Note: the PDK is modified. The flow below ran on IHP SG13G2 with a modified .lib file, in which the cells' delays, pin capacitances and power were randomly rescaled. The results are therefore not those of the original IHP SG13G2. The other PDK files (.lef, .gds, wire RC) are unchanged.

--- src/rtl/id_ex_operand_stage.sv ---
// ID/EX pipeline register feeding the 64-bit ALU: decodes the ALU operation at capture,
// forwards EX/MEM and MEM/WB results onto the operands, and inserts load-use bubbles.
module id_ex_operand_stage #(
    parameter int XLEN = 64,
    parameter int RA_W = 5
) (
    input  logic            clk,
    input  logic            reset,
    input  logic            in_valid,
    output logic            in_ready,
    input  logic [XLEN-1:0] in_rs1_data,
    input  logic [XLEN-1:0] in_rs2_data,
    input  logic [XLEN-1:0] in_imm,
    input  logic [RA_W-1:0] in_rs1,
    input  logic [RA_W-1:0] in_rs2,
    input  logic [RA_W-1:0] in_rd,
    input  logic [1:0]      in_aluop,
    input  logic [2:0]      in_funct3,
    input  logic            in_f7b30,
    input  logic            in_rtype,
    input  logic            in_alusrc,
    input  logic [4:0]      in_ctrl,
    input  logic            exm_regwrite,
    input  logic [RA_W-1:0] exm_rd,
    input  logic [XLEN-1:0] exm_result,
    input  logic            mwb_regwrite,
    input  logic [RA_W-1:0] mwb_rd,
    input  logic [XLEN-1:0] mwb_result,
    input  logic            flush,
    output logic            out_valid,
    input  logic            out_ready,
    output logic [XLEN-1:0] alu_a,
    output logic [XLEN-1:0] alu_b,
    output logic [3:0]      alu_op,
    output logic [XLEN-1:0] store_data,
    output logic [RA_W-1:0] out_rd,
    output logic [4:0]      out_ctrl
);

    localparam int CTRL_MEMREAD = 3;

    logic            r_valid;
    logic [XLEN-1:0] r_rs1_data;
    logic [XLEN-1:0] r_rs2_data;
    logic [XLEN-1:0] r_imm;
    logic [RA_W-1:0] r_rs1;
    logic [RA_W-1:0] r_rs2;
    logic [RA_W-1:0] r_rd;
    logic            r_alusrc;
    logic [4:0]      r_ctrl;
    logic [3:0]      r_alu_op;

    logic            w_hazard;
    logic [3:0]      w_alu_op;
    logic [XLEN-1:0] w_fwd_rs1;
    logic [XLEN-1:0] w_fwd_rs2;

    // NOTE: every branch of a combinational block must assign its outputs; the default first keeps it latch-free.
    always_comb begin
        w_alu_op = 4'b0010;
        unique case (in_aluop)
            2'b01: w_alu_op = 4'b0110;
            2'b10: begin
                unique case (in_funct3)
                    3'b000:  w_alu_op = (in_rtype && in_f7b30) ? 4'b0110 : 4'b0010;
                    3'b111:  w_alu_op = 4'b0000;
                    3'b110:  w_alu_op = 4'b0001;
                    3'b001:  w_alu_op = 4'b1000;
                    default: w_alu_op = 4'b0010;
                endcase
            end
            default: w_alu_op = 4'b0010;
        endcase
    end

    // A load in EX cannot supply its data to the very next instruction; stall it one cycle.
    assign w_hazard = r_valid && r_ctrl[CTRL_MEMREAD] && (r_rd != '0) && in_valid &&
                      ((in_rs1 == r_rd) || (in_rs2 == r_rd));

    assign in_ready = flush || (out_ready && !w_hazard);

    // NOTE: sequential state uses non-blocking assignments so all registers update together at the edge.
    always_ff @(posedge clk) begin
        if (reset) begin
            r_valid    <= 1'b0;
            r_rs1_data <= '0;
            r_rs2_data <= '0;
            r_imm      <= '0;
            r_rs1      <= '0;
            r_rs2      <= '0;
            r_rd       <= '0;
            r_alusrc   <= 1'b0;
            r_ctrl     <= '0;
            r_alu_op   <= '0;
        end else if (flush) begin
            r_valid <= 1'b0;
            r_ctrl  <= '0;
        end else if (!out_ready) begin
            r_valid <= r_valid;
        end else if (w_hazard) begin
            r_valid <= 1'b0;
            r_ctrl  <= '0;
        end else begin
            r_valid    <= in_valid;
            r_rs1_data <= in_rs1_data;
            r_rs2_data <= in_rs2_data;
            r_imm      <= in_imm;
            r_rs1      <= in_rs1;
            r_rs2      <= in_rs2;
            r_rd       <= in_rd;
            r_alusrc   <= in_alusrc;
            r_ctrl     <= in_valid ? in_ctrl : 5'b0;
            r_alu_op   <= w_alu_op;
        end
    end

    // x0 is hard-wired zero, so a write targeting it must never be forwarded.
    always_comb begin
        w_fwd_rs1 = r_rs1_data;
        if (r_rs1 != '0 && exm_regwrite && exm_rd == r_rs1)
            w_fwd_rs1 = exm_result;
        else if (r_rs1 != '0 && mwb_regwrite && mwb_rd == r_rs1)
            w_fwd_rs1 = mwb_result;
    end

    always_comb begin
        w_fwd_rs2 = r_rs2_data;
        if (r_rs2 != '0 && exm_regwrite && exm_rd == r_rs2)
            w_fwd_rs2 = exm_result;
        else if (r_rs2 != '0 && mwb_regwrite && mwb_rd == r_rs2)
            w_fwd_rs2 = mwb_result;
    end

    assign out_valid  = r_valid;
    assign alu_a      = w_fwd_rs1;
    assign alu_b      = r_alusrc ? r_imm : w_fwd_rs2;
    assign store_data = w_fwd_rs2;
    assign alu_op     = r_alu_op;
    assign out_rd     = r_rd;
    assign out_ctrl   = r_ctrl;

endmodule
--- config.mk ---
export PLATFORM = ihp-sg13g2
export DESIGN_NAME = id_ex_operand_stage
export DESIGN_NICKNAME = d
export VERILOG_FILES = /design/src/rtl/id_ex_operand_stage.sv
export SDC_FILE = /design/constraint.sdc
export NUM_CORES = 1
export LEC_CHECK = 0
export BUFFER_PORTS_ARGS = -buffer_cell sg13g2_buf_2
export CAP_MARGIN = 10
export CORE_ASPECT_RATIO = 0.8
export CORE_MARGIN = 20
export CORE_UTILIZATION = 35
export DETAILED_ROUTE_END_ITERATION = 10
export GPL_TIMING_DRIVEN = 0
export LIB_FILES = /design/modified/sg13g2_stdcell_typ_1p20V_25C.lib
export MAX_ROUTING_LAYER = Metal4
export PLACE_DENSITY_LB_ADDON = 0.1
export SLEW_MARGIN = 20
export SYNTH_ARGS = -nofsm -noshare
export SYNTH_HDL_FRONTEND = slang
export SYNTH_SLANG_ARGS = --single-unit
--- constraint.sdc ---
create_clock -name clk -period 1.7 [get_ports clk]
set_input_delay 0 -clock clk [delete_from_list [all_inputs] [get_ports clk]]
set_output_delay 0 -clock clk [all_outputs]
set_load 0.01 [all_outputs]
--- ihp-sg13g2_excerpts/config.mk ---
# From ihp-sg13g2/config.mk (excerpt)
# A value set with ?= is a default, which the design's own settings replace.
export DONT_USE_CELLS += \
sg13g2_lgcp_1 \
sg13g2_sighold \
sg13g2_slgcp_1 \
sg13g2_dfrbp_2
export IO_PLACER_V ?= Metal2
export IO_PLACER_H ?= Metal3
export MIN_ROUTING_LAYER    ?= Metal2
export MAX_ROUTING_LAYER    ?= Metal5
--- ihp-sg13g2_excerpts/tech.lef ---
# From ihp-sg13g2/lef/sg13g2_tech.lef (excerpt)
LAYER Metal1
  TYPE ROUTING ;
  DIRECTION HORIZONTAL ;
  PITCH 0.42 ;
  WIDTH 0.16 ;
END Metal1
LAYER Metal2
  TYPE ROUTING ;
  DIRECTION VERTICAL ;
  PITCH 0.48 ;
  WIDTH 0.20 ;
END Metal2
LAYER Metal3
  TYPE ROUTING ;
  DIRECTION HORIZONTAL ;
  PITCH 0.42 ;
  WIDTH 0.20 ;
END Metal3
LAYER Metal4
  TYPE ROUTING ;
  DIRECTION VERTICAL ;
  PITCH 0.48 ;
  WIDTH 0.20 ;
END Metal4
LAYER Metal5
  TYPE ROUTING ;
  DIRECTION HORIZONTAL ;
  PITCH 0.42 ;
  WIDTH 0.20 ;
END Metal5
# From ihp-sg13g2/lef/sg13g2_stdcell.lef (excerpt)
SITE CoreSite
  CLASS CORE ;
  SIZE 0.48 BY 3.78 ;
END CoreSite
--- ihp-sg13g2_excerpts/setRC.tcl ---
# From ihp-sg13g2/setRC.tcl (excerpt)
# Resistance in kohm and capacitance in pF, per um of wire. Final timing uses extracted values instead.
set_layer_rc -layer Metal2 -resistance 2.53519E-03 -capacitance 1.69121E-04
set_layer_rc -layer Metal3 -resistance 1.54329E-03 -capacitance 1.82832E-04
set_layer_rc -layer Metal4 -resistance 6.31424E-04 -capacitance 1.66454E-04
set_layer_rc -layer Metal5 -resistance 6.84051E-04 -capacitance 8.57431E-05
set_wire_rc -signal -resistance 2.07259E-03 -capacitance 1.73072E-04
set_wire_rc -clock -resistance 2.48603E-03 -capacitance 1.44812E-04
--- ihp-sg13g2_excerpts/modified/cells.lib ---
/* Modified .lib (not the original IHP SG13G2 values) */
/* An excerpt, not the whole library; the values are the modified ones that the flow read. It holds,
   for a selection of cell families, the type with the most instances after synthesis of run 1. Some
   cells of the worst setup path after synthesis of run 1 are included. Some of that path's arcs
   have their delay table, with only the index points near the path's slews and loads. Of an arc's
   conditions, only those that set its delay on the path are kept. Further tables are examples, with
   their first few index points only. Other cells, attributes and tables are omitted. */
/* /design/modified/sg13g2_stdcell_typ_1p20V_25C.lib (modified) */
library (sg13g2_stdcell_typ_1p20V_25C) {
  delay_model : table_lookup;
  capacitive_load_unit (1,pf);
  leakage_power_unit : "1pW";
  time_unit : "1ns";
  voltage_unit : "1V";
  nom_voltage : 1.2;
  power_lut_template (POWER_7x7ds1) {
    variable_1 : input_transition_time;
    variable_2 : total_output_net_capacitance;
  }
  lu_table_template (TIMING_DELAY_7x7ds1) {
    variable_1 : input_net_transition;
    variable_2 : total_output_net_capacitance;
  }
  power_lut_template (passive_POWER_7x1ds1) {
    variable_1 : input_transition_time;
  }
  cell (sg13g2_a21oi_1) {
    area : 9.072;
    cell_leakage_power : 108.753;
    pin (Y) {
      direction : "output";
      function : "!((A1*A2)+B1)";
      max_capacitance : 0.3;
    }
    pin (A1) {
      direction : "input";
      capacitance : 0.00271253;
      rise_capacitance : 0.00268733;
      fall_capacitance : 0.00273773;
    }
    pin (A2) {
      direction : "input";
      capacitance : 0.00274454;
      rise_capacitance : 0.00278624;
      fall_capacitance : 0.00270284;
    }
    pin (B1) {
      direction : "input";
      capacitance : 0.00259046;
      rise_capacitance : 0.00265392;
      fall_capacitance : 0.00252701;
    }
  }
  cell (sg13g2_a22oi_1) {
    area : 10.8486;
    pin (Y) {
      direction : "output";
      function : "!((A1*A2)+(B1*B2))";
      max_capacitance : 0.3;
      timing () {
        related_pin : "A1";
        timing_sense : negative_unate;
        timing_type : combinational;
        when : "(A2 * B1)";
        cell_fall (TIMING_DELAY_7x7ds1) {
          index_1 ("0.0186, 0.0966, 0.174");
          index_2 ("0.001, 0.0234");
          values ( \
            "0.0253586, 0.0796119", \
            "0.0433691, 0.103574", \
            "0.054986, 0.124898" \
          );
        }
      }
    }
    pin (A1) {
      direction : "input";
      capacitance : 0.00279325;
      rise_capacitance : 0.00277251;
      fall_capacitance : 0.00281399;
    }
    pin (A2) {
      direction : "input";
      capacitance : 0.00278612;
      rise_capacitance : 0.00283235;
      fall_capacitance : 0.0027399;
    }
    pin (B1) {
      direction : "input";
      capacitance : 0.00273408;
      rise_capacitance : 0.00285754;
      fall_capacitance : 0.00261063;
    }
    pin (B2) {
      direction : "input";
      capacitance : 0.00271385;
      rise_capacitance : 0.00277091;
      fall_capacitance : 0.0026568;
    }
  }
  cell (sg13g2_and3_1) {
    area : 12.7008;
    cell_leakage_power : 186.261;
    pin (X) {
      direction : "output";
      function : "(A*B*C)";
      max_capacitance : 0.3;
      timing () {
        related_pin : "A";
        timing_sense : positive_unate;
        timing_type : combinational;
        cell_rise (TIMING_DELAY_7x7ds1) {
          index_1 ("0.0186, 0.0966, 0.174");
          index_2 ("0.001, 0.0234, 0.039");
          values ( \
            "0.0710213, 0.130751, 0.165482", \
            "0.096143, 0.156276, 0.191235", \
            "0.114431, 0.175777, 0.210752" \
          );
        }
      }
    }
    pin (A) {
      direction : "input";
      capacitance : 0.00205393;
      rise_capacitance : 0.00204817;
      fall_capacitance : 0.00205969;
    }
    pin (B) {
      direction : "input";
      capacitance : 0.00203667;
      rise_capacitance : 0.00207079;
      fall_capacitance : 0.00200255;
    }
    pin (C) {
      direction : "input";
      capacitance : 0.00204321;
      rise_capacitance : 0.00208705;
      fall_capacitance : 0.00199936;
    }
  }
  cell (sg13g2_buf_1) {
    area : 7.2576;
    cell_leakage_power : 114.73;
    pin (X) {
      direction : "output";
      function : "A";
      max_capacitance : 0.3;
    }
    pin (A) {
      direction : "input";
      capacitance : 0.00162964;
      rise_capacitance : 0.00165077;
      fall_capacitance : 0.00160852;
    }
  }
  cell (sg13g2_buf_8) {
    area : 23.5872;
    pin (X) {
      direction : "output";
      function : "A";
      max_capacitance : 2.4;
      timing () {
        related_pin : "A";
        timing_sense : positive_unate;
        timing_type : combinational;
        cell_fall (TIMING_DELAY_7x7ds1) {
          index_1 ("0.0186, 0.0966");
          index_2 ("0.001, 0.1872");
          values ( \
            "0.0428677, 0.0874371", \
            "0.0681346, 0.113527" \
          );
        }
      }
    }
    pin (A) {
      direction : "input";
      capacitance : 0.00616736;
      rise_capacitance : 0.00627037;
      fall_capacitance : 0.00606436;
    }
  }
  cell (sg13g2_dfrbpq_1) {
    area : 48.9888;
    cell_leakage_power : 791.3;
    pin (Q) {
      direction : "output";
      function : "IQ";
      max_capacitance : 0.3;
      timing () {
        related_pin : "CLK";
        timing_sense : non_unate;
        timing_type : rising_edge;
        cell_fall (TIMING_DELAY_7x7ds1) {
          index_1 ("0.0186, 0.0966");
          index_2 ("0.001, 0.0234");
          values ( \
            "0.0802282, 0.108741", \
            "0.0997849, 0.128364" \
          );
        }
      }
    }
    pin (CLK) {
      direction : "input";
      capacitance : 0.00252041;
      rise_capacitance : 0.00270211;
      fall_capacitance : 0.00230842;
      internal_power () {
        rise_power (passive_POWER_7x1ds1) {
          index_1 ("0.0186, 0.0966");
          values ( \
            "0.0148027, 0.0142851" \
          );
        }
      }
    }
    pin (D) {
      direction : "input";
      capacitance : 0.00129185;
      rise_capacitance : 0.00128267;
      fall_capacitance : 0.00130105;
    }
    pin (RESET_B) {
      direction : "input";
      capacitance : 0.00462886;
      rise_capacitance : 0.0046379;
      fall_capacitance : 0.00462133;
    }
    ff (IQ,IQN) {
      clear : "RESET_B'";
      clocked_on : "CLK";
      next_state : "D";
    }
  }
  cell (sg13g2_inv_1) {
    area : 5.4432;
    cell_leakage_power : 88.2045;
    pin (Y) {
      direction : "output";
      function : "!(A)";
      max_capacitance : 0.3;
      timing () {
        related_pin : "A";
        timing_sense : negative_unate;
        timing_type : combinational;
        cell_rise (TIMING_DELAY_7x7ds1) {
          index_1 ("0.0186, 0.0966");
          index_2 ("0.001, 0.0234");
          values ( \
            "0.0143953, 0.0594278", \
            "0.0278834, 0.0891653" \
          );
        }
      }
    }
    pin (A) {
      direction : "input";
      capacitance : 0.00209324;
      rise_capacitance : 0.00213102;
      fall_capacitance : 0.00205547;
    }
  }
  cell (sg13g2_mux2_1) {
    area : 18.144;
    cell_leakage_power : 359.655;
    pin (X) {
      direction : "output";
      function : "(!S*A0)+(S*A1)";
      max_capacitance : 0.3;
      timing () {
        related_pin : "S";
        timing_sense : negative_unate;
        timing_type : combinational;
        when : "(A0 * !A1)";
        cell_fall (TIMING_DELAY_7x7ds1) {
          index_1 ("0.0186, 0.0966");
          index_2 ("0.001, 0.0234");
          values ( \
            "0.121974, 0.180122", \
            "0.151353, 0.209437" \
          );
        }
      }
      internal_power () {
        related_pin : "S";
        rise_power (POWER_7x7ds1) {
          index_1 ("0.0186, 0.0966");
          index_2 ("0.001, 0.0234, 0.039");
          values ( \
            "0.0084414, 0.00879535, 0.00882093", \
            "0.00835645, 0.00869246, 0.00874677" \
          );
        }
      }
    }
    pin (A0) {
      direction : "input";
      capacitance : 0.00278055;
      rise_capacitance : 0.00282301;
      fall_capacitance : 0.00273808;
    }
    pin (A1) {
      direction : "input";
      capacitance : 0.00288461;
      rise_capacitance : 0.0029269;
      fall_capacitance : 0.00284232;
    }
    pin (S) {
      direction : "input";
      capacitance : 0.00505031;
      rise_capacitance : 0.00509659;
      fall_capacitance : 0.00500403;
    }
  }
  cell (sg13g2_nand2_1) {
    area : 7.2576;
    cell_leakage_power : 73.9335;
    pin (Y) {
      direction : "output";
      function : "!(A*B)";
      max_capacitance : 0.3;
      timing () {
        related_pin : "A";
        timing_sense : negative_unate;
        timing_type : combinational;
        cell_rise (TIMING_DELAY_7x7ds1) {
          index_1 ("0.0186, 0.0966, 0.174");
          index_2 ("0.001, 0.0234");
          values ( \
            "0.022718, 0.0868603", \
            "0.0437056, 0.129513", \
            "0.0541793, 0.163308" \
          );
        }
      }
    }
    pin (A) {
      direction : "input";
      capacitance : 0.00216445;
      rise_capacitance : 0.00219573;
      fall_capacitance : 0.00213317;
    }
    pin (B) {
      direction : "input";
      capacitance : 0.00223359;
      rise_capacitance : 0.00232202;
      fall_capacitance : 0.00214515;
    }
  }
  cell (sg13g2_nor2b_1) {
    area : 9.072;
    cell_leakage_power : 117.232;
    pin (Y) {
      direction : "output";
      function : "!(A+!B_N)";
      max_capacitance : 0.3;
      internal_power () {
        related_pin : "B_N";
        rise_power (POWER_7x7ds1) {
          index_1 ("0.0186, 0.0966");
          index_2 ("0.001, 0.0234");
          values ( \
            "0.00733461, 0.00761578", \
            "0.00716713, 0.00752702" \
          );
        }
      }
    }
    pin (A) {
      direction : "input";
      capacitance : 0.00312812;
      rise_capacitance : 0.0032072;
      fall_capacitance : 0.00304905;
    }
    pin (B_N) {
      direction : "input";
      capacitance : 0.00242455;
      rise_capacitance : 0.00245686;
      fall_capacitance : 0.00239224;
    }
  }
  cell (sg13g2_nor3_1) {
    area : 9.072;
    pin (Y) {
      direction : "output";
      function : "!(A+B+C)";
      max_capacitance : 0.3;
      timing () {
        related_pin : "A";
        timing_sense : negative_unate;
        timing_type : combinational;
        cell_rise (TIMING_DELAY_7x7ds1) {
          index_1 ("0.0186, 0.0966");
          index_2 ("0.001, 0.0234");
          values ( \
            "0.0591103, 0.212214", \
            "0.0788018, 0.233298" \
          );
        }
      }
    }
    pin (A) {
      direction : "input";
      capacitance : 0.00322175;
      rise_capacitance : 0.00317804;
      fall_capacitance : 0.00326545;
    }
    pin (B) {
      direction : "input";
      capacitance : 0.00323382;
      rise_capacitance : 0.00322354;
      fall_capacitance : 0.00324411;
    }
    pin (C) {
      direction : "input";
      capacitance : 0.00310167;
      rise_capacitance : 0.00318451;
      fall_capacitance : 0.00301883;
    }
  }
  cell (sg13g2_o21ai_1) {
    area : 9.072;
    cell_leakage_power : 101.312;
    pin (Y) {
      direction : "output";
      function : "!((A1+A2)*B1)";
      max_capacitance : 0.3;
      timing () {
        related_pin : "A1";
        timing_sense : negative_unate;
        timing_type : combinational;
        cell_rise (TIMING_DELAY_7x7ds1) {
          index_1 ("0.0186, 0.0966");
          index_2 ("0.001, 0.0234, 0.039");
          values ( \
            "0.0634994, 0.212446, 0.314435", \
            "0.0905809, 0.24323, 0.345488" \
          );
        }
      }
    }
    pin (A1) {
      direction : "input";
      capacitance : 0.00259609;
      rise_capacitance : 0.00266742;
      fall_capacitance : 0.00252477;
    }
    pin (A2) {
      direction : "input";
      capacitance : 0.00257226;
      rise_capacitance : 0.00271621;
      fall_capacitance : 0.00242832;
    }
    pin (B1) {
      direction : "input";
      capacitance : 0.00247142;
      rise_capacitance : 0.00254071;
      fall_capacitance : 0.00240212;
    }
  }
  cell (sg13g2_or2_1) {
    area : 9.072;
    cell_leakage_power : 189.577;
    pin (X) {
      direction : "output";
      function : "(A+B)";
      max_capacitance : 0.3;
      timing () {
        related_pin : "A";
        timing_sense : positive_unate;
        timing_type : combinational;
        cell_rise (TIMING_DELAY_7x7ds1) {
          index_1 ("0.0186, 0.0966, 0.174");
          index_2 ("0.001, 0.0234");
          values ( \
            "0.0501664, 0.108883", \
            "0.0832421, 0.142425", \
            "0.104572, 0.164529" \
          );
        }
      }
    }
    pin (A) {
      direction : "input";
      capacitance : 0.00234531;
      rise_capacitance : 0.00233634;
      fall_capacitance : 0.00235428;
    }
    pin (B) {
      direction : "input";
      capacitance : 0.00218226;
      rise_capacitance : 0.00223151;
      fall_capacitance : 0.00213301;
    }
  }
  cell (sg13g2_tiehi) {
    area : 7.2576;
    cell_leakage_power : 90.0025;
    pin (L_HI) {
      direction : "output";
      function : "1";
    }
  }
  cell (sg13g2_xor2_1) {
    area : 14.5152;
    cell_leakage_power : 179.272;
    pin (X) {
      direction : "output";
      function : "(A^B)";
      max_capacitance : 0.3;
      timing () {
        related_pin : "A";
        timing_sense : positive_unate;
        timing_type : combinational;
        when : "!B";
        cell_fall (TIMING_DELAY_7x7ds1) {
          index_1 ("0.0186, 0.0966");
          index_2 ("0.001, 0.0234");
          values ( \
            "0.0639895, 0.108909", \
            "0.0851049, 0.130764" \
          );
        }
      }
    }
    pin (A) {
      direction : "input";
      capacitance : 0.00528565;
      rise_capacitance : 0.00534856;
      fall_capacitance : 0.00522273;
    }
    pin (B) {
      direction : "input";
      capacitance : 0.00472476;
      rise_capacitance : 0.00479943;
      fall_capacitance : 0.00465009;
    }
  }
}
(results with the modified .lib)
## Word-level counts from Yosys, hierarchy flattened

Index checks and enable logic that the tools add are counted.
W data, S select, Z words.

| cells by class | value |
|---|---|
| equal/unequal tests | 11 |
| muxes and demuxes | 11 |
| bitwise logic cells | 2 |
| reductions and logical operators | 23 |

Operators by type and width:

| cell | count |
|---|---|
| $mux W64 | 5 |
| $eq A5 B5 Y1 | 6 |
| $pmux W4 S4 | 1 |
| $reduce_bool A5 Y1 | 3 |
| $logic_and A1 B1 Y1 | 14 |
| $mux W5 | 2 |
| $pmux W4 S2 | 1 |
| $eq A3 B3 Y1 const B | 2 |
| $eq A3 B1 Y1 const B | 1 |
| $logic_not A3 Y1 | 1 |
| $mux W3 | 1 |
| $reduce_and A3 Y1 | 1 |
| $eq A2 B1 Y1 const B | 1 |
| $eq A2 B2 Y1 const B | 1 |
| $logic_or A1 B1 Y1 | 2 |
| $not A1 Y1 | 2 |
| $reduce_or A2 Y1 | 1 |
| $logic_not A1 Y1 | 1 |
| $mux W1 | 1 |

| word-level totals | value |
|---|---|
| bits in registers | 218 |
| input port bits | 365 |
| logic and storage cells | 57 |

## Depth between registers and ports, before layout

Gate-level depths: netlist of run 1.

| logic depth | value |
|---|---|
| depth after elaboration | 7 |
| mapped depth | 10 |
| gate-level depth less buffers | 5 |

## Worst setup path after synthesis of run 1

Ideal clock, no wire load.

| path | value |
|---|---|
| path kind | register to register |
| start | register r_rd[4], in the netlist out_rd[4] |
| end | register r_imm[10] |
| library setup time | 0.063 ns |
| arrival | 0.788 ns |
| data required time | 1.637 ns |
| slack | 0.850 ns |
| cell stages (with the launch flop) | 11 |
| path buffers | 5 |
| clock period less this slack | 0.850 ns |
| path through | dfrbpq_1 > buf_4 > xor2_1 > nor3_1 > a22oi_1 > buf_8 > o21ai_1 > buf_8 > buf_16 > buf_8 > mux2_1 |

| between the ends | value |
|---|---|
| longest elaborated chain between the ends | 6 |

RTL lines:

| element | line | text |
|---|---|---|
| start: declaration | 48 | `logic [RA_W-1:0] r_rd;` |
| start signal: assignment | 110 | `r_rd <= in_rd;` |
| $reduce_bool A5 Y1 | 77 | `assign w_hazard = r_valid && r_ctrl[CTRL_MEMREAD] && (r_rd != '0) && in_valid &&` |
| $logic_and A1 B1 Y1 (2 in a row) | 77 |  |
| $logic_and A1 B1 Y1 * | 77 |  |
| $not A1 Y1 (no source line) * | n/a |  |
| $reduce_and A3 Y1 (no source line) * | n/a |  |
| end signal: assignment | 107 | `r_imm <= in_imm;` |
| end: declaration | 45 | `logic [XLEN-1:0] r_imm;` |

Every way passes the cells marked *; elsewhere a longest branch is shown, timed or not.
A chain may end at the register's enable or synchronous reset.

## Worst setup path after layout of run 1

| path | value |
|---|---|
| start | register r_rs1[0] |
| end | output alu_a[52] |

| between the ends | value |
|---|---|
| longest elaborated chain between the ends | 5 |

RTL lines:

| element | line | text |
|---|---|---|
| start: declaration | 46 | `logic [RA_W-1:0] r_rs1;` |
| start signal: assignment | 108 | `r_rs1 <= in_rs1;` |
| $reduce_bool A5 Y1 | 120, 122 |  |
| $logic_and A1 B1 Y1 (2 in a row) | 122 | `else if (r_rs1 != '0 && mwb_regwrite && mwb_rd == r_rs1)` |
| $mux W64 | 122 |  |
| $mux W64 * | 120 | `if (r_rs1 != '0 && exm_regwrite && exm_rd == r_rs1)` |
| end: declaration | 32 | `output logic [XLEN-1:0] alu_a,` |

Marked as above.

## Use of the excerpt's cells after synthesis of run 1

Instances and area:

| cell type | count | area of all instances (µm²) |
|---|---|---|
| nor2b_1 | 354 | 3211.5 |
| mux2_1 | 340 | 6169.0 |
| dfrbpq_1 | 218 | 10679.6 |
| a21oi_1 | 137 | 1242.9 |
| o21ai_1 | 137 | 1242.9 |
| inv_1 | 134 | 729.4 |
| buf_1 | 72 | 522.5 |
| nand2_1 | 66 | 479.0 |
| and3_1 | 65 | 825.6 |
| buf_8 | 34 | 802.0 |
| xor2_1 | 26 | 377.4 |
| nor3_1 | 26 | 235.9 |
| or2_1 | 3 | 27.2 |
| a22oi_1 | 1 | 10.8 |
| tiehi | 1 | 7.3 |
| other types (17) | 226 | 3325.8 |
| all cells | 1840 | 29888.6 |

## Slew, load and delay along the worst setup path after synthesis of run 1

Ideal clock, no wire load.

| launch | value |
|---|---|
| path kind | register to register |
| launch clock arrival | 0.0000 ns |

Arcs:

| cell type | pins | edge in and out | input slew (ns) | load (pF) | cell delay (ns) |
|---|---|---|---|---|---|
| dfrbpq_1 | CLK -> Q | rise -> fall | 0.0000 | 0.0126 | 0.0903 |
| buf_4 | A -> X | fall -> fall | 0.0248 | 0.0145 | 0.0508 |
| xor2_1 | A -> X | fall -> fall | 0.0180 | 0.0033 | 0.0684 |
| nor3_1 | A -> Y | fall -> rise | 0.0296 | 0.0028 | 0.0740 |
| a22oi_1 | A1 -> Y | rise -> fall | 0.0587 | 0.0061 | 0.0476 |
| buf_8 | A -> X | fall -> fall | 0.0382 | 0.0252 | 0.0550 |
| o21ai_1 | A1 -> Y | fall -> rise | 0.0174 | 0.0063 | 0.0981 |
| buf_8 | A -> X | rise -> rise | 0.0929 | 0.0437 | 0.0740 |
| buf_16 | A -> X | rise -> rise | 0.0258 | 0.0812 | 0.0512 |
| buf_8 | A -> X | rise -> rise | 0.0233 | 0.0510 | 0.0528 |
| mux2_1 | S -> X | rise -> fall | 0.0263 | 0.0013 | 0.1257 |

| end of the path | value |
|---|---|
| arrival | 0.7880 ns |
| data required time | 1.6375 ns |
| slack | 0.8495 ns |

(results with the modified .lib)
==> results of run 1 <==
## placed cells by master (no fill, tap or decap), drive strengths merged
cell type and instances:
a21o 1, a21oi 137, a221oi 2, a22oi 1, and2 6, and3 65
and4 1, buf 925, dfrbpq 218, dlygate4sd3 14, inv 135, mux2 340
nand2 68, nand2b 12, nand3 1, nand4 4, nor2 69, nor2b 354
nor3 66, nor4 9, o21ai 137, or2 3, tiehi 218, xnor2 3
xor2 26
## timing repair
action                                  in CTS  in global routing
endpoints found under the setup margin      16                 13
endpoints found under the hold margin       12                  1
pin swaps                                    0                  0
hold buffers                                13                  1
resized for setup                            2                  3
setup buffers                                0                  0
## worst max-delay path by stage
stage                                  to  slack, ns  cells past startpoint
2_1_floorplan      r_imm[10]$_SDFFE_PP0P_       0.85                     10
3_5_place_dp                    alu_a[59]       0.09                     12
5_1_grt                         alu_a[52]       0.01                     12
4_1_cts                         alu_a[52]       0.05                     11
3_3_place_gp   r_rs1_data[5]$_SDFFE_PP0P_       0.51                     10
6_report                        alu_a[52]       0.13                     12
## worst max-delay path, delay by kind of cell, from the launching register on
family | cells | cell delay (ns)
flip-flops | 1 | 0.08
multiplexers | 2 | 0.33
AND/OR/NAND/NOR | 3 | 0.27
buffers and inverters | 7 | 0.73
## sequential cells by signal, indices dropped and copies added (netlist names)
register / flops
alu_op: 4
out_ctrl: 5
out_rd: 5
out_valid: 1
r_alusrc: 1
r_imm: 64
r_rs1: 5
r_rs1_data: 64
r_rs2: 5
r_rs2_data: 64
## through the flow
step,total power [mW],hold WS (ns),worst slack [ns]
after floorplan,11.3,0.0565,0.850
after global placement,12.2,0.134,0.507
after detailed placement,12.3,0.136,0.0914
after CTS,17.1,0.0000368,0.0507
after global routing,17.5,0.00336,0.0119
final,17.1,0.0359,0.130
## layer usage
layer   global-route usage (%)  wire [um]  vias up
Metal1                       -          -     7990
Metal2                    31.6      61200     7576
Metal3                    18.3      44100      370
Metal4                   0.400       2870        0
Metal5                       -          0        -
## where the power goes
part / switching [mW] / internal (mW) / total [mW]
Clock: 1.50 / 3.22 / 4.72
Sequential: 0.0632 / 9.75 / 9.81
Combinational: 1.09 / 1.43 / 2.52
## cell type report
cell class	count	area, um2
Fill cell	5148	44500
Multi-Input combinational cell	1305	15500
Sequential cell	218	10700
Timing Repair Buffer	724	6420
Buffer	182	3000
Tie cell	218	1580
Clock buffer	33	1500
Inverter	134	729
Clock inverter	1	18.1
## cells in the mapped netlist, types with 28 or more instances
master    count  area share, %
nor2b_1     354             11
mux2_1      340             21
dfrbpq_1    218             36
a21oi_1     137            4.2
o21ai_1     137            4.2
inv_1       134            2.4
buf_1        72            1.7
nor2_1       69            1.7
nand2_1      66            1.6
and3_1       65            2.8
nor3_2       40            2.2
buf_8        34            2.7
buf_4        28            1.4
## kinds of logic (layout without fill, tap and decap cells)
logic type	Yosys count	after routing	synth area share (%)
and+or+nand+nor	658	658	21.2
muxes	340	340	20.6
buffers and inverters	316	1074	12.5
AOI/OAI and AO/OA	278	278	8.49
DFF	218	218	35.7
xor gates and xnor gates	29	29	1.41
other	1	218	0.0243
==> run summary, run 1 <==
Slew margin rel. -> 84.7%
Max Clock Skew -> 0.00762 ns
Ys Warns -> 1
Final Util -> 47.0%
Slew @ Worst Pin -> 0.383 ns
Worst vdd ir -> 6080 uV
Crit share post-route -> 92.3%
Pin count of the biggest net entering global routing -> 9
Final Cell Area -> 39400 um2
CTS Buf Count -> 33
R2R Path End -> r_rs1_data[56]$_SDFFE_PP0P_
Placed insts -> 2767
CP startpoint -> r_rs1[0]$_SDFFE_PP0P_
R2R setup slack -> 0.21 ns
Nets@finish -> 3181
Diode count -> 0
Total global-route track usage -> 16.9%
Placeable Area -> 83900 um2
Synthesized instance count -> 1840
Routed WL per cell -> 38.4 um
Register bit total from synthesis -> 218
Area growth, synth to finish -> 31.8%
Hold_sp -> in_rs1_data[27]
Main synth FF type -> dfrbpq_1
Worst r2r path cells -> 12
Antenna Nets Post-Route -> 0
Final setup viols -> 0
Cell Pwr Density -> 433 nW/um2
Final Non-Filler Cells -> 2815
DRT Wirelength -> 108 mm
Rows -> 68
Setup crit end kind -> primary output
CP required -> 1.70 ns
Routability Congestion -> 0.666
Fmax -> 0.637 GHz
Critical path's slowest cell -> buf_1
Tapcell count -> 0
Drt first-iter violations -> 982
GRT overflow -> 0
Worst setup SP type -> flip-flop
Crit path DAT -> 1.57 ns
Chip Height -> 301 um
Final Hold Viols -> 0
Outcome -> completed
IO Port Bufs -> 569
First-pass GRT wire length -> 146 mm
Crit path kind -> flip-flop to primary output
Total number of vias -> 15900
Num Clock Sinks -> 218
Clock latency on the worst-skew pair -> 0.16 ns
HPWL after detailed placement -> 91.6 mm
Worst-path clk slew -> 0.02 ns
TritonRoute pass-1 iters -> 5
# IOs -> 573
Mean area per synthesized cell -> 16.2 um2
H-tree Lvls -> 2
Fin. max-slew vios -> 0
Setup TNS Final -> 0 ns
Tmin final -> 1.57 ns
RSZ-0062 raised after global routing -> false
CTS max path bufs -> 3
Clk root buf -> buf_16
Worst reg2reg path startpoint -> out_rd[4]$_SDFFE_PP0P_
Placed Instance Area -> 37600 um2
Max Cap Violations -> 0
Die Wd -> 367 um
Seq/Total Area, Yosys -> 35.7%
Crit-path max cell delay -> 0.23 ns
Worst-path maximum fanout -> 8
Most frequent CP cell -> buf_2
Worst Hold Class -> input pin to flip-flop
Initial Utilization -> 35.6%
DIE AREA -> 111000 um2
Drt drc -> 0
Netlist cell types -> 32
Initial antenna violation count -> 0
Max-fanout violation count -> 0
Vias per cell -> 5.66
Number of global-route vias before repair -> 16800
Hold EP -> r_rs1_data[27]$_SDFFE_PP0P_
Hold path depth -> 3
Share of layout cells above drive strength 1 -> 27.2%
Area of the mapped netlist -> 29900 um2
CTS tree -> built
Leak -> 4480 nW
Cells along the critical path -> buf_2 > nor4_1 > nand2b_1 > nand4_1 > buf_4 > buf_16 > buf_2 > buf_16 > buf_1 > mux2_1 > mux2_1 > buf_2
No activity file was read; power rests on OpenSTA's default activity.
==> inputs of run 2 (changes only) <==
- CAP_MARGIN: 10 -> unset
- clock period: 1.7 -> 1.8 ns (I/O delays scaled with it)
(results with the modified .lib)
==> run summary, run 2 (same netlist as run 1, synthesis figures left out) <==
Fin. max-slew vios -> 0 (unchanged)
Chip Height -> 301 um (unchanged)
RSZ-0062 raised after global routing -> false
CP startpoint -> r_rs1[0]$_SDFFE_PP0P_
Tmin final -> 1.58 ns
Tapcell count -> 0 (unchanged)
HPWL after detailed placement -> 91.6 mm (unchanged)
Nets@finish -> 3181 (unchanged)
Share of layout cells above drive strength 1 -> 27.1% (-0.11 points)
Total global-route track usage -> 16.9% (unchanged)
DRT Wirelength -> 108 mm (about the same)
IO Port Bufs -> 569 (unchanged)
Clk root buf -> buf_16
TritonRoute pass-1 iters -> 4 (-1)
Final Util -> 47.0% (about the same)
Final setup margin -> 0.221 ns (+0.0907 ns)
Most frequent cells in the layout -> buf_2, nor2b_1, mux2_1, dfrbpq_1, tiehi
Final Hold Viols -> 0 (unchanged)
CTS max path bufs -> 3 (unchanged)
Drt first-iter violations -> 926 (-5.7%)
Leak -> 4480 nW (about the same)
Outcome -> completed
Hold_sp -> in_rs1_data[27]
CTS tree -> built
Final Non-Filler Cells -> 2815 (unchanged)
First-pass GRT wire length -> 146 mm (unchanged)
Die Wd -> 367 um (unchanged)
Worst-path clk slew -> 0.02 ns (about the same)
Vias per cell -> 5.66 (about the same)
Placed insts -> 2767 (unchanged)
Diode count -> 0 (unchanged)
Worst setup SP type -> flip-flop
Largest registers -> r_imm x64, r_rs1_data x64, r_rs2_data x64
Max Clock Skew -> 0.00755 ns (-0.0000728 ns)
Rows -> 68 (unchanged)
Number of global-route vias before repair -> 16800 (unchanged)
Crit path DAT -> 1.58 ns (about the same)
Max Cap Violations -> 0 (unchanged)
Worst Hold Class -> input pin to flip-flop
CTS Buf Count -> 33 (unchanged)
Antenna Nets Post-Route -> 0 (unchanged)
Crit share post-route -> 87.7%
# IOs -> 573 (unchanged)
Setup TNS Final -> 0 ns (unchanged)
DIE AREA -> 111000 um2 (unchanged)
Cell Pwr Density -> 409 nW/um2 (-5.5%)
Crit path kind -> flip-flop to primary output
CP required -> 1.80 ns (+0.10 ns)
Num Clock Sinks -> 218 (unchanged)
Initial antenna violation count -> 0 (unchanged)
Slew @ Worst Pin -> 0.383 ns (-0.0000253 ns)
Area growth, synth to finish -> 31.8% (about the same)
Pre-CTS setup slack -> 0.191 ns (+0.100 ns)
Initial Utilization -> 35.6% (unchanged)
Placeable Area -> 83900 um2 (unchanged)
Worst vdd ir -> 5790 uV (-4.8%)
Clock latency on the worst-skew pair -> 0.16 ns (about the same)
Worst reg2reg path startpoint -> out_rd[4]$_SDFFE_PP0P_
Total number of vias -> 15900 (-0.044%)
Fmax -> 0.633 GHz
H-tree Lvls -> 2 (unchanged)
Most common cell after layout, fill and taps aside -> buf_2
GRT overflow -> 0 (unchanged)
Final setup viols -> 0 (unchanged)
Max-fanout violation count -> 0 (unchanged)
Drt drc -> 0 (unchanged)
Hold Slack -> 0.0359 ns (+0.0000393 ns)
Pin count of the biggest net entering global routing -> 9 (unchanged)
Worst-path maximum fanout -> 8 (unchanged)
Routed WL per cell -> 38.4 um (about the same)
Slew margin rel. -> 84.7% (about the same)
Routability Congestion -> 0.666 (unchanged)
Setup crit end kind -> primary output
==> run 2: cell types whose count changed in the layout (fill, tap and decap cells not counted) <==
cell,previous run,this run
buf_1,208,211
buf_2,599,596
==> run 2: cell type report <==
type,instances,area (um2)
clock buffers,33,1500
plain buffers,182,3000
fillers,5149,44500
tie cells,218,1580
clock inverters,1,18.1
inverters,134,729
multi-input cells,1305,15500
flip-flops and latches,218,10700
repair buffers,724,6420
==> run 2: worst paths after layout <==
kind	depth (start not counted)	endpoint	slack, ns
setup / recovery	12	alu_a[59]	0.22
hold / removal	3	r_rs1_data[27]$_SDFFE_PP0P_	0.04
setup reg to reg	12	r_rs1_data[56]$_SDFFE_PP0P_	0.31
hold reg to reg	2	out_ctrl[4]$_SDFFE_PP0P_	0.17
==> run 2: per-stage QoR <==
| step | power, mW | instance area, um2 |
|---|---|---|
| 3_3_place_gp | 11.6 | 36600 |
| 4_1_cts | 16.1 | 39400 |
| 5_1_grt | 16.5 | 39400 |
| 3_5_place_dp | 11.7 | 37600 |
| 2_1_floorplan | 10.7 | 31500 |
| 6_report | 16.1 | 39400 |
==> run 2: report_power, final <==
| part | internal [mW] | switching, mW |
|---|---|---|
| registers | 9.20 | 0.0597 |
| clock network | 3.04 | 1.42 |
| logic | 1.35 | 1.03 |
| total | 13.6 | 2.51 |
==> run 2: metal layers <==
metal | vias to the layer above | global-route usage (%) | wire length [um]
Metal2 | 7576 | 31.6 | 61200
Metal1 | 7987 | - | -
Metal5 | - | - | 0
Metal3 | 366 | 18.3 | 44100
Metal4 | 0 | 0.400 | 2770
==> run 2: timing repair <==
item | CTS | global route
gates resized for setup | 1 | 1
hold buffers | 13 | 1
hold endpoints to repair | 12 | 1
setup buffers | 0 | 0
setup endpoints to repair | 5 | 5
cloned | 0 | 0
==> run 2: critical path, cell delays in order (launching register included) <==
cell,delay (ns)
dfrbpq_1,0.08
buf_2,0.06
nor4_1,0.11
nand2b_1,0.09
nand4_1,0.06
buf_4,0.07
buf_16,0.04
buf_2,0.17
buf_16,0.09
buf_1,0.25
mux2_1,0.20
mux2_1,0.10
buf_2,0.07
==> inputs of run 3 (changes only) <==
- CORE_UTILIZATION: 35 -> 37
- REMOVE_ABC_BUFFERS: unset -> 1
(results with the modified .lib)
==> run summary, run 3 (same netlist as run 1, synthesis figures left out) <==
Resize count post-CTS -> 0 (-1)
Pin count of the biggest net entering global routing -> 9 (unchanged)
Initial antenna violation count -> 2 (+2)
Area growth, synth to finish -> 24.5%
Chip Height -> 294 um (-2.4%)
Final Non-Filler Cells -> 2737 (-2.8%)
Outcome -> completed
CP required -> 1.80 ns (about the same)
TritonRoute pass-1 iters -> 4 (unchanged)
Metal4 WL post-DR -> 2.76 mm (-0.40%)
Setup TNS Final -> 0 ns (unchanged)
Wl on Metal2 -> 48.2 mm (-21%)
GRT overflow -> 0 (unchanged)
Max Clock Skew -> 0.00327 ns (-0.00428 ns)
Setup crit end kind -> primary output
Fmax -> 0.605 GHz (-4.6%)
Crit path kind -> flip-flop to primary output
H-tree Lvls -> 2 (unchanged)
First-pass GRT wire length -> 132 mm (-9.7%)
DRT Wirelength -> 94.6 mm (-13%)
Worst vdd ir -> 6170 uV (+6.6%)
Worst-path clk slew -> 0.02 ns (about the same)
Max-fanout violation count -> 0 (unchanged)
Slew @ Worst Pin -> 0.256 ns (-0.127 ns)
Rows -> 66 (-2.9%)
Hold_sp -> in_imm[19]
Final setup margin -> 0.146 ns (-0.0753 ns)
Worst r2r path cells -> 10 (-2)
Diode count -> 0 (unchanged)
Fin. max-slew vios -> 0 (unchanged)
Setup repair bufs after CTS -> 0 (unchanged)
Placeable Area -> 79200 um2 (-5.7%)
Cell Pwr Density -> 425 nW/um2 (+3.9%)
Worst setup SP type -> flip-flop
Final Hold Viols -> 0 (unchanged)
RSZ-0062 raised after global routing -> false
Final setup viols -> 0 (unchanged)
IO Port Bufs -> 572 (+0.53%)
Cts hold-fix bufs -> 20 (+7)
Worst-path maximum fanout -> 8 (unchanged)
HPWL after detailed placement -> 78.3 mm (-15%)
Max Cap Violations -> 0 (unchanged)
Placed insts -> 2683 (-3.0%)
Antenna Nets Post-Route -> 0 (unchanged)
Hold path depth -> 3 (unchanged)
CTS tree -> built
# IOs -> 573 (unchanged)
R2R Path End -> r_rs1_data[8]$_SDFFE_PP0P_
Clk root buf -> buf_16
Drt first-iter violations -> 719 (-22%)
Initial Utilization -> 37.8% (+2.1 points)
Nets@finish -> 3103 (-2.5%)
Clock latency on the worst-skew pair -> 0.16 ns (about the same)
Crit share post-route -> 91.9% (+4.2 points)
Num Clock Sinks -> 218 (unchanged)
Routability Congestion -> 0.753 (+13%)
Leak -> 4170 nW (-6.9%)
DIE AREA -> 105000 um2 (-4.8%)
R2R setup slack -> 0.21 ns (-0.10 ns)
Vias per cell -> 5.57 (-1.5%)
Hold EP -> r_imm[19]$_SDFFE_PP0P_
Final Util -> 47.0% (about the same)
Most frequent cells in the layout -> buf_2, nor2b_1, mux2_1, buf_1
Worst reg2reg path startpoint -> out_rd[0]$_SDFFE_PP0P_
Tapcell count -> 0 (unchanged)
Drt drc -> 0 (unchanged)
CTS max path bufs -> 3 (unchanged)
Total number of vias -> 15300 (-4.2%)
Total global-route track usage -> 15.6% (-1.3 points)
Metal3 Wirelength -> 43.6 mm (-1.2%)
Tmin final -> 1.65 ns (+0.0753 ns)
Pre-CTS setup slack -> 0.138 ns (-0.0537 ns)
Die Wd -> 358 um (-2.4%)
Worst Hold Class -> input pin to flip-flop
CTS Buf Count -> 33 (unchanged)
Largest registers -> r_imm x64, r_rs1_data x64, r_rs2_data x64
Routed WL per cell -> 34.6 um (-10%)
Most common cell after layout, fill and taps aside -> buf_2
Number of global-route vias before repair -> 16400 (-2.3%)
Slew margin rel. -> 89.8% (+5.1 points)
Share of layout cells above drive strength 1 -> 23.9% (-3.2 points)
Crit path DAT -> 1.65 ns (+0.07 ns)
run 3: cell count changes in the layout (fill, tap and decap cells not counted), sizes merged:
cell and delta:
dlygate4sd3 +6, buf -84
run 3: how the worst max path moves through the flow:
stage,startpoint,slack [ns],endpoint
CTS,r_rs1[0]$_SDFFE_PP0P_,0.08,alu_a[34]
floorplan,out_rd[1]$_SDFFE_PP0P_,-6.53,alu_op[0]$_SDFFE_PP0P_
global route,r_rs1[1]$_SDFFE_PP0P_,0.006,alu_a[35]
detailed placement,out_rd[0]$_SDFFE_PP0P_,0.14,r_rs1_data[8]$_SDFFE_PP0P_
finish,r_rs1[0]$_SDFFE_PP0P_,0.15,alu_a[24]
global placement,out_rd[0]$_SDFFE_PP0P_,-11.19,r_imm[36]$_SDFFE_PP0P_
run 3: cell type report:
class | instances | area, um2
repair buffers | 828 | 7230
inverters | 134 | 729
clock inverters | 1 | 18.1
flip-flops and latches | 218 | 10700
clock buffers | 33 | 1500
fillers | 4958 | 41900
tie cells | 218 | 1580
multi-input cells | 1305 | 15500
run 3: critical path, cell delays in order, from the launching register on:
cell and delay (ns):
dfrbpq_1 0.11, nor4_1 0.12, nand2b_1 0.09, nand4_1 0.06, buf_1 0.17, buf_1 0.17
buf_1 0.19, buf_1 0.23, mux2_1 0.20, mux2_1 0.10, buf_2 0.06
run 3: stage by stage:
| step | hold WS (ns) | instance area [um2] | total power [mW] |
|---|---|---|---|
| finish | 0.0390 | 37200 | 15.8 |
| CTS | 0.000414 | 37200 | 15.9 |
| global placement | 0.135 | 33700 | 12.1 |
| detailed placement | 0.136 | 35400 | 11.4 |
| global route | 0.00392 | 37200 | 16.2 |
| floorplan | 0.0275 | 28500 | 10.9 |
run 3: per-layer routing:
| metal | vias to the layer above | share of wire, % | global-route usage [%] |
|---|---|---|---|
| Metal3 | 302 | 46 | 18.8 |
| Metal4 | 0 | 2.9 | 0.448 |
| Metal2 | 7119 | 51 | 26.7 |
| Metal5 | - | 0 | - |
| Metal1 | 7836 | - | - |
run 3: where the power goes:
part	switching, mW	internal (mW)
Combinational	0.918	1.19
Sequential	0.0692	9.21
Clock	1.38	3.04
Total	2.37	13.4
